### config.mk
export PLATFORM = ihp-sg13g2
export DESIGN_NAME = dmem_port_arbiter
export DESIGN_NICKNAME = d
export VERILOG_FILES = /design/src/rtl/dmem_port_arbiter.sv
export SDC_FILE = /design/constraint.sdc
export NUM_CORES = 1
export LEC_CHECK = 0
export ABC_AREA = 1
export BUFFER_PORTS_ARGS = -buffer_cell sg13g2_buf_2
export CAP_MARGIN = 20
export CORE_MARGIN = 24
export CORE_UTILIZATION = 41
export DETAILED_ROUTE_END_ITERATION = 8
export GPL_TIMING_DRIVEN = 1
export PLACE_DENSITY = 0.88
export SETUP_SLACK_MARGIN = 0.02
export SLEW_MARGIN = 20
export SYNTH_ARGS = -nofsm -noshare
export SYNTH_HDL_FRONTEND = slang
export SYNTH_SLANG_ARGS = --single-unit
export TNS_END_PERCENT = 50
### constraint.sdc
create_clock -name CLOCK -period 2 [get_ports CLOCK]
set_input_delay 0.1 -clock CLOCK [delete_from_list [all_inputs] [get_ports CLOCK]]
set_output_delay 0.1 -clock CLOCK [all_outputs]
set_load 0.02 [all_outputs]
### src/rtl/dmem_port_arbiter.sv
// Arbitrates the single data-memory port between the EX-stage pipeline (priority)
// and an external req/grant requester, with a starvation counter forcing a one-cycle stall.
module dmem_port_arbiter #(
    parameter int STARVE_LIMIT = 3,
    parameter int DATA_W       = 32
) (
    input  logic              CLOCK,
    input  logic              RESET,
    input  logic              P_REQ,
    input  logic              P_MW,
    input  logic [DATA_W-1:0] P_ADDR,
    input  logic [DATA_W-1:0] P_DATAIN,
    output logic [DATA_W-1:0] P_DATAOUT,
    output logic              STALL,
    input  logic              X_REQ,
    input  logic              X_WE,
    input  logic [DATA_W-1:0] X_ADDR,
    input  logic [DATA_W-1:0] X_WDATA,
    output logic              X_GNT,
    output logic              X_RVALID,
    output logic [DATA_W-1:0] X_RDATA,
    output logic [DATA_W-1:0] MEM_ADDR,
    output logic              MEM_MW,
    output logic [DATA_W-1:0] MEM_DATAIN,
    input  logic [DATA_W-1:0] MEM_DATAOUT
);

    localparam logic [3:0] LIMIT = 4'(STARVE_LIMIT);

    typedef enum logic {S_NORM, S_FORCE} state_t;

    state_t      state, next_state;
    logic [3:0]  starve_cnt, next_cnt, cnt_inc;
    logic        x_own, stall_int, gnt_int, mw_int;
    logic        rd_pend;

    // State and starvation counter registers
    always_ff @(posedge CLOCK or negedge RESET) begin
        if (!RESET) begin
            state      <= S_NORM;
            starve_cnt <= '0;
        end else begin
            state      <= next_state;
            starve_cnt <= next_cnt;
        end
    end

    // Next state: count only cycles where X is denied because the pipeline holds the port
    always_comb begin
        next_state = S_NORM;
        next_cnt   = '0;
        cnt_inc    = starve_cnt + 4'd1;
        if (state == S_NORM && P_REQ && X_REQ) begin
            next_cnt = cnt_inc;
            if (cnt_inc == LIMIT) next_state = S_FORCE;
        end
    end

    // Outputs: in S_FORCE the pipeline is stalled, so it never writes even if X is absent
    always_comb begin
        x_own     = 1'b0;
        stall_int = 1'b0;
        case (state)
            S_NORM:  x_own = !P_REQ && X_REQ;
            S_FORCE: begin
                stall_int = 1'b1;
                x_own     = X_REQ;
            end
            default: x_own = 1'b0;
        endcase
        gnt_int = x_own;
        if (x_own)                mw_int = X_WE;
        else if (state == S_FORCE) mw_int = 1'b0;
        else                      mw_int = P_REQ & P_MW;
    end

    assign STALL      = stall_int & RESET;
    assign X_GNT      = gnt_int & RESET;
    assign MEM_MW     = mw_int & RESET;
    assign MEM_ADDR   = x_own ? X_ADDR  : P_ADDR;
    assign MEM_DATAIN = x_own ? X_WDATA : P_DATAIN;
    assign P_DATAOUT  = MEM_DATAOUT;

    // External read return: capture the registered memory data one cycle after grant
    always_ff @(posedge CLOCK or negedge RESET) begin
        if (!RESET) begin
            rd_pend  <= 1'b0;
            X_RVALID <= 1'b0;
            X_RDATA  <= '0;
        end else begin
            rd_pend  <= gnt_int & ~X_WE;
            X_RVALID <= rd_pend;
            if (rd_pend) X_RDATA <= MEM_DATAOUT;
        end
    end

endmodule
==> qor.txt, run 1 <==
Status - finished, final reports clean
Number of tap instances - 0
Achievable Freq - 671 MHz
Endpoint class of the critical path - primary output
Initial antenna violation count - 0
Minimum clock period - 1490 ps
Hpwl dp - 17600 um
Leak - 282 nW
Max-fanout violation count - 0
CTS tree - done
Yosys top cell area share - 0.417
Hold_sp - MEM_DATAOUT[17]
DRT antenna net count - 0
Crit path max-delay cell type - buf_1
Setup-failing EPs final - 0
Placed cell areas - 7030 um2
Vias post-DR - 3063
# resized after CTS - 0
VDD IR-drop max - 5.46 mV
Clock skew - 3.89 ps
Post-route worst setup slack - 511 ps
Total number of H-tree levels - 3
Hold path depth - 2
Die ar. - 23600 um2
R2r worst-path depth - 3
Post-synthesis sequential area ratio - 0.417
CP Max Fanout - 8
Clk buf depth - 2
P&R area growth vs syn - 56.7%
Avg Inst Size Synth - 13.4 um2
Post-synth net total - 507
Pin count of the biggest net entering global routing - 9
Hold Slack - 75.8 ps
Critical Path, Cell by Cell - inv_2, nand2_1, nand2_2, buf_1, buf_1, buf_1, nand2_1, o21ai_1, buf_2
Reg2reg end - X_RDATA[13]
Worst-Margin Slew - 222 ps
Core footprint - 10800 um2
TritonCTS buffer count - 9
Cell Rows - 27
Routed vias/inst - 4.85
TritonCTS Sinks - 39
R2r startpoint - rd_pend
Largest cells by area after synthesis - dfrbpq_1 42%, mux2_1 13%, o21ai_1 13%
Nets - 798
Worst path required time - 1900 ps
Clock slew at reported path FFs - 40 ps
Routed length per placed instance - 31.2 um
Crit Path Class - flip-flop to primary output
RSZ-0062 raised after global routing - no
Register-to-Register Setup Slack - 880 ps
Fin crit share - 0.745
Final Core Density - 0.667
Max-slew violation count - 0
Yosys reg bits - 39
Share of layout cells above drive strength 1 - 0.490
CTS Root Buffer Type - buf_4
Hold Crit Endpoint - X_RDATA[17]
Horiz. Die Dim - 154 um
HP Class - input port to flip-flop
Setup Total Neg Slack - 0 ps
Unique cell type count in the Yosys netlist - 18
Overall die height - 154 um
Critical Path AT - 1390 ps
Post-route DRC - 0
Type of origin of the critical path - flip-flop
Drt first pass iters - 6
Starting Density - 0.425
Final Instance Area - 7190 um2
Final wirelength - 19700 um
Worst-Skew Late Latency - 220 ps
Cell count after synthesis - 341
Ports - 298
Post-Place Worst Slack - 769 ps
Gr usage total - 0.108
Number of global-route vias before repair - 3191
DR iter-0 viols - 249
Slew HR - 0.912
Global-route wire length before repair - 26800 um
Antenna diodes - 0
Routability Congestion - 0.736
Fin. Hold Viols - 0
IO Port Bufs - 297
Max incr delay on CP - 200 ps
Yosys top cell by area - dfrbpq_1
Most used cell, CP - buf_1
Layout fillers - 542
Maxcap violations - 0
GRT Residual Overflow - 0
Syn Std Cell Area - 4580 um2
Power per cell area - 316 nW/um2
Yosys warning total - 1
## worst max path at each step
| stage | startpoint | endpoint | slack (ps) | cells after the start |
|---|---|---|---|---|
| 2_1_floorplan | state | MEM_ADDR[10] | 1200 | 6 |
| 3_3_place_gp | state | MEM_DATAIN[29] | 810 | 9 |
| 3_5_place_dp | state | MEM_DATAIN[29] | 770 | 9 |
| 4_1_cts | state | MEM_DATAIN[29] | 520 | 9 |
| 5_1_grt | state | MEM_DATAIN[29] | 360 | 9 |
| 6_report | state | MEM_DATAIN[29] | 510 | 9 |
## synth_stat cells
cell type and number:
mux2_1 32, nand4_1 1, nor2b_2 1, nor2_1 5
nand2_1 73, buf_1 33, buf_2 5, nor3_1 2
a21oi_1 1, inv_2 1, dfrbpq_1 39, buf_4 10
buf_8 2, nand3_1 2, o21ai_1 64, inv_1 67
nor2b_1 2, nand2_2 1
## cell usage in the layout, fill, tap and decap left out
cell           instances
buf_1                 32
buf_2                297
inv_1                 68
mux2_1                32
nand3_1                2
dlygate4sd3_1          1
nor3_1                 2
buf_4                  9
dfrbpq_1              39
inv_2                  1
nand2_2                1
nor2b_1                2
o21ai_1               64
nand2_1               73
nand4_1                1
a21oi_1                1
nor2_1                 5
nor2b_2                1
## worst max-delay path, delay by kind of cell, from the launching register on
family                 cells  cell delay (ps)
buffers and inverters      5              700
and+or+nand+nor            3              230
DFF                        1              190
AOI/OAI and AO/OA          1               60
## cell families (layout without fill, tap and decap cells)
kind of cell / after synthesis / in the layout / share of synthesized area
buffers and inverters: 118 / 408 / 0.185
AND/OR/NAND/NOR: 87 / 87 / 0.143
AO/OA/AOI/OAI: 65 / 65 / 0.129
flip-flops: 39 / 39 / 0.417
multiplexers: 32 / 32 / 0.127
## per-stage QoR
stage	total power, mW	instances
after CTS	2.28	631
after global placement	1.91	620
after detailed placement	1.94	620
final	2.27	631
after global routing	2.36	631
after floorplan	1.58	341
## routing by layer
metal   part of all wire  GRT usage  wire length [um]
Metal2              0.42      0.215              8230
Metal3              0.57      0.216             11100
Metal4             0.016          0               305
Metal5                 0          0                 0
## flip-flops by register name, summed over array words and instances, names as in the netlist
signal	cells
rd_pend	1
X_RDATA	32
X_RVALID	1
state	1
starve_cnt	4
## cell type report
class / instances / area (um2) / share of cell area
timing repair buffer: 330 / 2940 / 0.409
sequential: 39 / 1910 / 0.266
multi-input combinational: 184 / 1830 / 0.254
inverter: 68 / 372 / 0.0518
clock buffer: 9 / 131 / 0.0182
clock inverter: 1 / 5.44 / 0.000757
## power by group
group | internal (mW) | switching [mW] | total [mW]
registers | 1.20 | 0.0442 | 1.24
logic | 0.310 | 0.382 | 0.692
clock network | 0.166 | 0.168 | 0.334
## timing repair
| action | CTS | global route |
|---|---|---|
| hold endpoints to repair | 1 | 0 |
| setup buffers | 0 | 0 |
| hold buffers | 1 | 0 |
Power figures use the tool's default switching activity.
==> inputs of run 2 (changes only) <==
--- a/config.mk
+++ b/config.mk
@@ -9,10 +9,10 @@
 export BUFFER_PORTS_ARGS = -buffer_cell sg13g2_buf_2
 export CAP_MARGIN = 20
 export CORE_MARGIN = 24
-export CORE_UTILIZATION = 41
+export CORE_UTILIZATION = 34
 export DETAILED_ROUTE_END_ITERATION = 8
 export GPL_TIMING_DRIVEN = 1
-export PLACE_DENSITY = 0.88
+export PLACE_DENSITY = 0.78
 export SETUP_SLACK_MARGIN = 0.02
 export SLEW_MARGIN = 20
 export SYNTH_ARGS = -nofsm -noshare
==> constraint.sdc (replaced) <==
create_clock -name CLOCK -period 1.3 [get_ports CLOCK]
set_input_delay 0.065 -clock CLOCK [delete_from_list [all_inputs] [get_ports CLOCK]]
set_output_delay 0.065 -clock CLOCK [all_outputs]
set_load 0.02 [all_outputs]
==> run 2 against run 1 <==
Against the previous run: via count rose by 2.0%; clock skew decreased by 0.50 ps; non-clock buffer count increased by 9; flip-flop and latch count is the same; utilization is 11 points lower; cell count increased by 1.4%.
==> qor.txt, run 2 (synthesis gave the netlist of run 1 again) <==
Status - finished, final reports clean
TritonCTS Sinks - 39 (unchanged)
GRT Residual Overflow - 0 (unchanged)
Multi-input gate area in the final layout - 1830 um2 (unchanged)
Metal4 track demand over resource - 0.00102 (+0.00102)
Routed vias/inst - 4.88 (+0.53%)
Max-slew violation count - 0 (unchanged)
Endpoint class of the critical path - primary output
Commonest non-fill, non-tap cell in the layout - buf_2
Critical Path AT - 1180 ps (-210 ps)
Routed length per placed instance - 30.4 um (-2.4%)
Total internal power - 2.59 mW (+54%)
Crit. Startpoint - state
Crit Path Class - flip-flop to primary output
Antenna diodes - 0 (unchanged)
Global-route wire length before repair - 26100 um (-2.4%)
Post-Place Worst Slack - 295 ps (-473 ps)
Achievable Freq - 803 MHz
HP Class - input port to flip-flop
CP Max Fanout - 8 (unchanged)
Reg power frac - 0.547 (about the same)
Highest-count cells in the layout ignoring fill and taps - 310 x buf_2, 73 x nand2_1, 68 x inv_1
Layout fillers - 748 (+38%)
Gr usage total - 0.0927 (-0.0155)
P&R area growth vs syn - 58.7%
Final Core Density - 0.555 (-0.112)
Max-fanout violation count - 0 (unchanged)
Leak - 420 nW (+49%)
R2r worst-path depth - 2 (-1)
DR iter-0 viols - 256 (+2.8%)
Horiz. Die Dim - 164 um (+6.7%)
Number of global-route vias before repair - 3252 (+1.9%)
CTS Root Buffer Type - buf_4
Share of layout cells above drive strength 1 - 0.503 (+0.0134)
Die ar. - 26900 um2 (+14%)
Post-route DRC - 0 (unchanged)
Routability Congestion - 0.676 (-8.1%)
Hpwl dp - 17800 um (+1.3%)
Power per cell area - 478 nW/um2 (+51%)
Max incr delay on CP - 190 ps (about the same)
Seq. cell area - 1910 um2 (unchanged)
Critical Path, Cell by Cell - inv_2, nand2_1, nand2_2, buf_1, buf_1, o21ai_1, buf_2
Initial antenna violation count - 0 (unchanged)
IO Port Bufs - 297 (unchanged)
Fin. Hold Viols - 0 (unchanged)
Post-route worst setup slack - 55.4 ps (-455 ps)
CTS tree - done
Register-to-Register Setup Slack - 410 ps (-470 ps)
Final wirelength - 19500 um (-1.0%)
Maxcap violations - 0 (unchanged)
Minimum clock period - 1240 ps
Number of tap instances - 0 (unchanged)
Largest Register - X_RDATA
Worst-Margin Slew - 228 ps (+6.58 ps)
Crit path max-delay cell type - dfrbpq_1
VDD IR-drop max - 9.03 mV (+65%)
Overall die height - 164 um (+6.7%)
R2r startpoint - rd_pend
Type of origin of the critical path - flip-flop
Metal3 GRT Util - 0.181 (-0.0349)
Gr busiest metal - Metal2
Slew HR - 0.909 (-0.00262)
TritonCTS buffer count - 9 (unchanged)
Core footprint - 13100 um2 (+22%)
Number of flip-flops under the largest register name - 32 (unchanged)
Most used cell, CP - buf_1
Critical Path End - MEM_DATAIN[3]
Total number of H-tree levels - 3 (unchanged)
Clock slew at reported path FFs - 40 ps (about the same)
Combinational power share - 0.308 (+0.003)
Clock skew - 3.39 ps (-0.502 ps)
Ports - 298 (unchanged)
Setup-failing EPs final - 0 (unchanged)
Power share of the clock group - 0.145 (-0.002)
Cell Rows - 30 (+11%)
Nets - 807 (+1.1%)
Sw power - 0.889 mW (+50%)
Switch share - 0.256 (-0.00581)
Drt first pass iters - 4 (-2)
Worst-Skew Late Latency - 220 ps (about the same)
Worst path required time - 1240 ps (-660 ps)
Top flop regs - X_RDATA: 32 flops, starve_cnt: 4 flops
GR Util Metal2 - 0.188 (-0.0266)
Starting Density - 0.350 (-0.0759)
Clk buf depth - 2 (unchanged)
RSZ-0062 raised after global routing - yes
Vias post-DR - 3123 (+2.0%)
Reg2reg end - X_RDATA[24]
Pin count of the biggest net entering global routing - 9 (unchanged)
Fin crit share - 0.957
DRT antenna net count - 0 (unchanged)
-- run 2: cell count changes in the layout (fill, tap and decap cells not counted), sizes merged --
| cell | before | now |
|---|---|---|
| buf | 338 | 347 |
-- run 2: routing by layer --
metal | wire (um) | vias to the layer above | share of wire
Metal5 | 0 | - | 0
Metal4 | 552 | 0 | 0.028
Metal3 | 11000 | 63 | 0.57
Metal2 | 7880 | 1410 | 0.40
Metal1 | - | 1650 | -
-- run 2: worst min-delay path by stage --
| stage | start | to | slack (ps) | depth (start not counted) |
|---|---|---|---|---|
| after global routing | MEM_DATAOUT[2] | X_RDATA[2] | 30 | 2 |
| after detailed placement | X_WE | rd_pend | 210 | 2 |
| final | MEM_DATAOUT[29] | X_RDATA[29] | 50 | 2 |
| after floorplan | X_WE | rd_pend | 120 | 1 |
| after CTS | MEM_DATAOUT[29] | X_RDATA[29] | 40 | 2 |
| after global placement | X_WE | rd_pend | 210 | 2 |
-- run 2: layout make-up --
| type | instances | area share |
|---|---|---|
| multi-input combinational | 184 | 0.251 |
| timing repair buffer | 339 | 0.417 |
| sequential | 39 | 0.263 |
| inverter | 68 | 0.0511 |
| clock buffer | 9 | 0.0180 |
| clock inverter | 1 | 0.000748 |
-- run 2: power groups by stage --
stage	logic (mW)	registers, mW	clock network [mW]
after floorplan	0.406	2.02	0
after global placement	1.05	1.91	0
after detailed placement	1.07	1.92	0
after CTS	1.08	1.90	0.515
after global routing	1.15	1.92	0.561
final	1.07	1.90	0.503
-- run 2: repair_timing --
| action | CTS | global route |
|---|---|---|
| setup buffers | 0 | 0 |
| setup endpoints to repair | 0 | 43 |
| hold buffers | 1 | 0 |
| resized for setup | 0 | 10 |
| endpoints found under the hold margin | 1 | 0 |
-- run 2: worst max-delay path: cells and delay by family, from the launching register on --
kind	cells	cell delay [ps]
AOI/OAI and AO/OA	1	150
buffers and inverters	4	470
and+or+nand+nor	2	150
DFF	1	190
-- run 2: through the flow --
stage / cells / setup TNS [ps] / hold WS (ps) / cell area, um2 / power [mW]
detailed placement: 629 / 0 / 215 / 7110 / 2.99
finish: 640 / 0 / 46.3 / 7280 / 3.48
CTS: 640 / 0 / 38.6 / 7260 / 3.49
floorplan: 341 / 0 / 121 / 4580 / 2.43
global placement: 629 / 0 / 214 / 7110 / 2.96
global route: 640 / -325 / 28.9 / 7280 / 3.63
==> inputs of run 3 (changes only) <==
--- a/config.mk
+++ b/config.mk
@@ -8,11 +8,13 @@
 export ABC_AREA = 1
 export BUFFER_PORTS_ARGS = -buffer_cell sg13g2_buf_2
 export CAP_MARGIN = 20
+export CELL_PAD_IN_SITES_DETAIL_PLACEMENT = 1
+export CELL_PAD_IN_SITES_GLOBAL_PLACEMENT = 2
 export CORE_MARGIN = 24
-export CORE_UTILIZATION = 34
+export CORE_UTILIZATION = 17
 export DETAILED_ROUTE_END_ITERATION = 8
 export GPL_TIMING_DRIVEN = 1
-export PLACE_DENSITY = 0.78
+export PLACE_DENSITY_LB_ADDON = 0.1
 export SETUP_SLACK_MARGIN = 0.02
 export SLEW_MARGIN = 20
 export SYNTH_ARGS = -nofsm -noshare
==> run 3 against run 2 <==
Against the previous run: hold slack worse by 28 ps; flip-flop and latch count unchanged; largest power group unchanged; critical path depth up 2; count of clock-buffer cells in the layout unchanged; critical path type unchanged.
==> qor.txt, run 3 (synthesis gave the netlist of run 1 again) <==
Share of layout cells above drive strength 1 - 0.519 (+0.0158)
Switch share - 0.250 (-0.00563)
Number of flip-flops under the largest register name - 32 (unchanged)
VDD IR-drop max - 7.47 mV (-17%)
Detailed-routed wire length on Metal4 - 63 um (-89%)
Core footprint - 26100 um2 (+99%)
CTS Root Buffer Type - buf_8
Global-route wire length before repair - 28600 um (+9.3%)
Leak - 1150 nW (+170%)
Maxcap violations - 0 (unchanged)
IO Port Bufs - 297 (unchanged)
Total number of H-tree levels - 3 (unchanged)
Number of tap instances - 0 (unchanged)
Initial antenna violation count - 0 (unchanged)
Final wirelength - 21400 um (+9.9%)
P&R area growth vs syn - 60.5%
Sw power - 0.951 mW (+6.9%)
Routed vias/inst - 4.74 (-2.9%)
TritonCTS buffer count - 9 (unchanged)
Clock skew - 2.63 ps (-0.762 ps)
Type of origin of the critical path - flip-flop
Commonest non-fill, non-tap cell in the layout - buf_2
Setup-failing EPs final - 0 (unchanged)
Horiz. Die Dim - 212 um (+29%)
Cell Rows - 42 (+40%)
Power per cell area - 517 nW/um2 (+8.1%)
Clock slew at reported path FFs - 30 ps (about the same)
Multi-input gate area in the final layout - 1830 um2 (unchanged)
Drt first pass iters - 4 (unchanged)
RSZ-0062 raised after global routing - yes
Fin cells - 634 (-0.94%)
Layout fillers - 2037 (+170%)
Die ar. - 45000 um2 (+67%)
WL Metal2 - 9660 um (+23%)
Worst-Margin Slew - 233 ps (+5.03 ps)
TritonCTS Sinks - 39 (unchanged)
Fin crit share - 0.905 (-0.0528)
Worst-Skew Late Latency - 170 ps (-50 ps)
Minimum clock period - 1180 ps (-68.6 ps)
Vias post-DR - 3005 (-3.8%)
CTS tree - done
Clk buf depth - 2 (unchanged)
Overall die height - 212 um (+29%)
WL Metal3 - 11700 um (+5.8%)
Fin. Hold Viols - 0 (unchanged)
DRT antenna net count - 0 (unchanged)
Ports - 298 (unchanged)
Hpwl dp - 19400 um (+8.8%)
DR iter-0 viols - 89 (-65%)
Status - finished, final reports clean
Total internal power - 2.85 mW (+10%)
HP Class - input port to flip-flop
Placed Cells - 622 (-1.1%)
Achievable Freq - 850 MHz (+5.8%)
CP Max Fanout - 8 (unchanged)
Placed cell areas - 7080 um2 (-0.38%)
Max-slew violation count - 0 (unchanged)
GRT Residual Overflow - 0 (unchanged)
Final Instance Area - 7360 um2 (+1.1%)
Number of global-route vias before repair - 3413 (+5.0%)
Routability Congestion - 0.639 (-5.6%)
Gr usage total - 0.0605 (-0.0322)
Setup Total Neg Slack - 0 ps (unchanged)
Largest Register - X_RDATA
Antenna diodes - 0 (unchanged)
Routed length per placed instance - 33.7 um (+11%)
Top flop regs - X_RDATA: 32 flops, starve_cnt: 4 flops
Critical Path AT - 1110 ps (-70 ps)
Worst path required time - 1240 ps (about the same)
Highest-count cells in the layout ignoring fill and taps - 313 x buf_2, 73 x nand2_1, 68 x inv_1
Post-route DRC - 0 (unchanged)
Starting Density - 0.176 (-0.174)
Hold Slack - 18.6 ps (-27.7 ps)
Power share of the clock group - 0.218 (+0.073)
Slew HR - 0.907 (-0.00201)
Max-fanout violation count - 0 (unchanged)
Reg power frac - 0.502 (-0.045)
Crit Path Class - flip-flop to primary output
Pin count of the biggest net entering global routing - 9 (unchanged)
Seq. cell area - 1910 um2 (unchanged)
Combinational power share - 0.280 (-0.028)
Endpoint class of the critical path - primary output
Nets - 801 (-0.74%)
[run 3: changes by cell type in the layout (fill, tap and decap cells not counted)]
cell	before	now
buf_8	0	11
buf_2	310	313
dlygate4sd3_1	1	0
buf_4	9	2
buf_1	28	16
[run 3: stage by stage]
stage                     power (mW)  setup WS (ps)   util
final                           3.80            124  0.282
after global routing            3.98           17.1  0.282
after CTS                       3.84           12.7  0.280
after detailed placement        3.00            199  0.272
after global placement          2.99            247  0.272
after floorplan                 2.43            537      -
[run 3: area by class of cell]
cell class / instances / share of cell area
sequential: 39 / 0.260
clock buffer: 9 / 0.0289
clock inverter: 1 / 0.000740
multi-input combinational: 184 / 0.248
timing repair buffer: 333 / 0.412
inverter: 68 / 0.0506
[run 3: repair_timing]
action,4_1_cts,5_1_grt
gates resized for setup,1,12
endpoints found under the setup margin,5,44
pin swaps,0,1
setup buffers,0,2
endpoints found under the hold margin,0,0
hold buffers,0,0
[run 3: worst paths after layout]
path / startpoint / end / slack, ps / cells after the start
max: state / MEM_ADDR[23] / 120 / 9
min: X_WE / rd_pend / 20 / 2
max reg2reg: rd_pend / X_RDATA[26] / 450 / 2
min reg2reg: starve_cnt[0] / starve_cnt[0] / 310 / 1
max in group asynchronous: RESET / X_RDATA[4] / 680 / 3
min in group asynchronous: RESET / rd_pend / 150 / 1
[run 3: power groups by stage]
| stage | Sequential (mW) | Clock (mW) | Combinational [mW] |
|---|---|---|---|
| after CTS | 1.91 | 0.846 | 1.08 |
| after floorplan | 2.02 | 0 | 0.406 |
| after global placement | 1.92 | 0 | 1.08 |
| after global routing | 1.92 | 0.903 | 1.15 |
| after detailed placement | 1.92 | 0 | 1.08 |
| final | 1.91 | 0.827 | 1.07 |
[run 3: layer usage]
| metal | track usage | up-vias | share of wire |
|---|---|---|---|
| Metal3 | 0.119 | 6 | 0.55 |
| Metal5 | 0 | - | 0 |
| Metal1 | - | 1639 | - |
| Metal2 | 0.122 | 1360 | 0.45 |
| Metal4 | 0 | 0 | 0.0029 |
[run 3: worst max-delay path, stage by stage (launching register included)]
cell,delay (ps)
dfrbpq_1,180
inv_2,40
nand2_1,60
nand2_2,50
buf_8,80
buf_1,90
buf_1,170
nand2_1,80
o21ai_1,60
buf_2,130
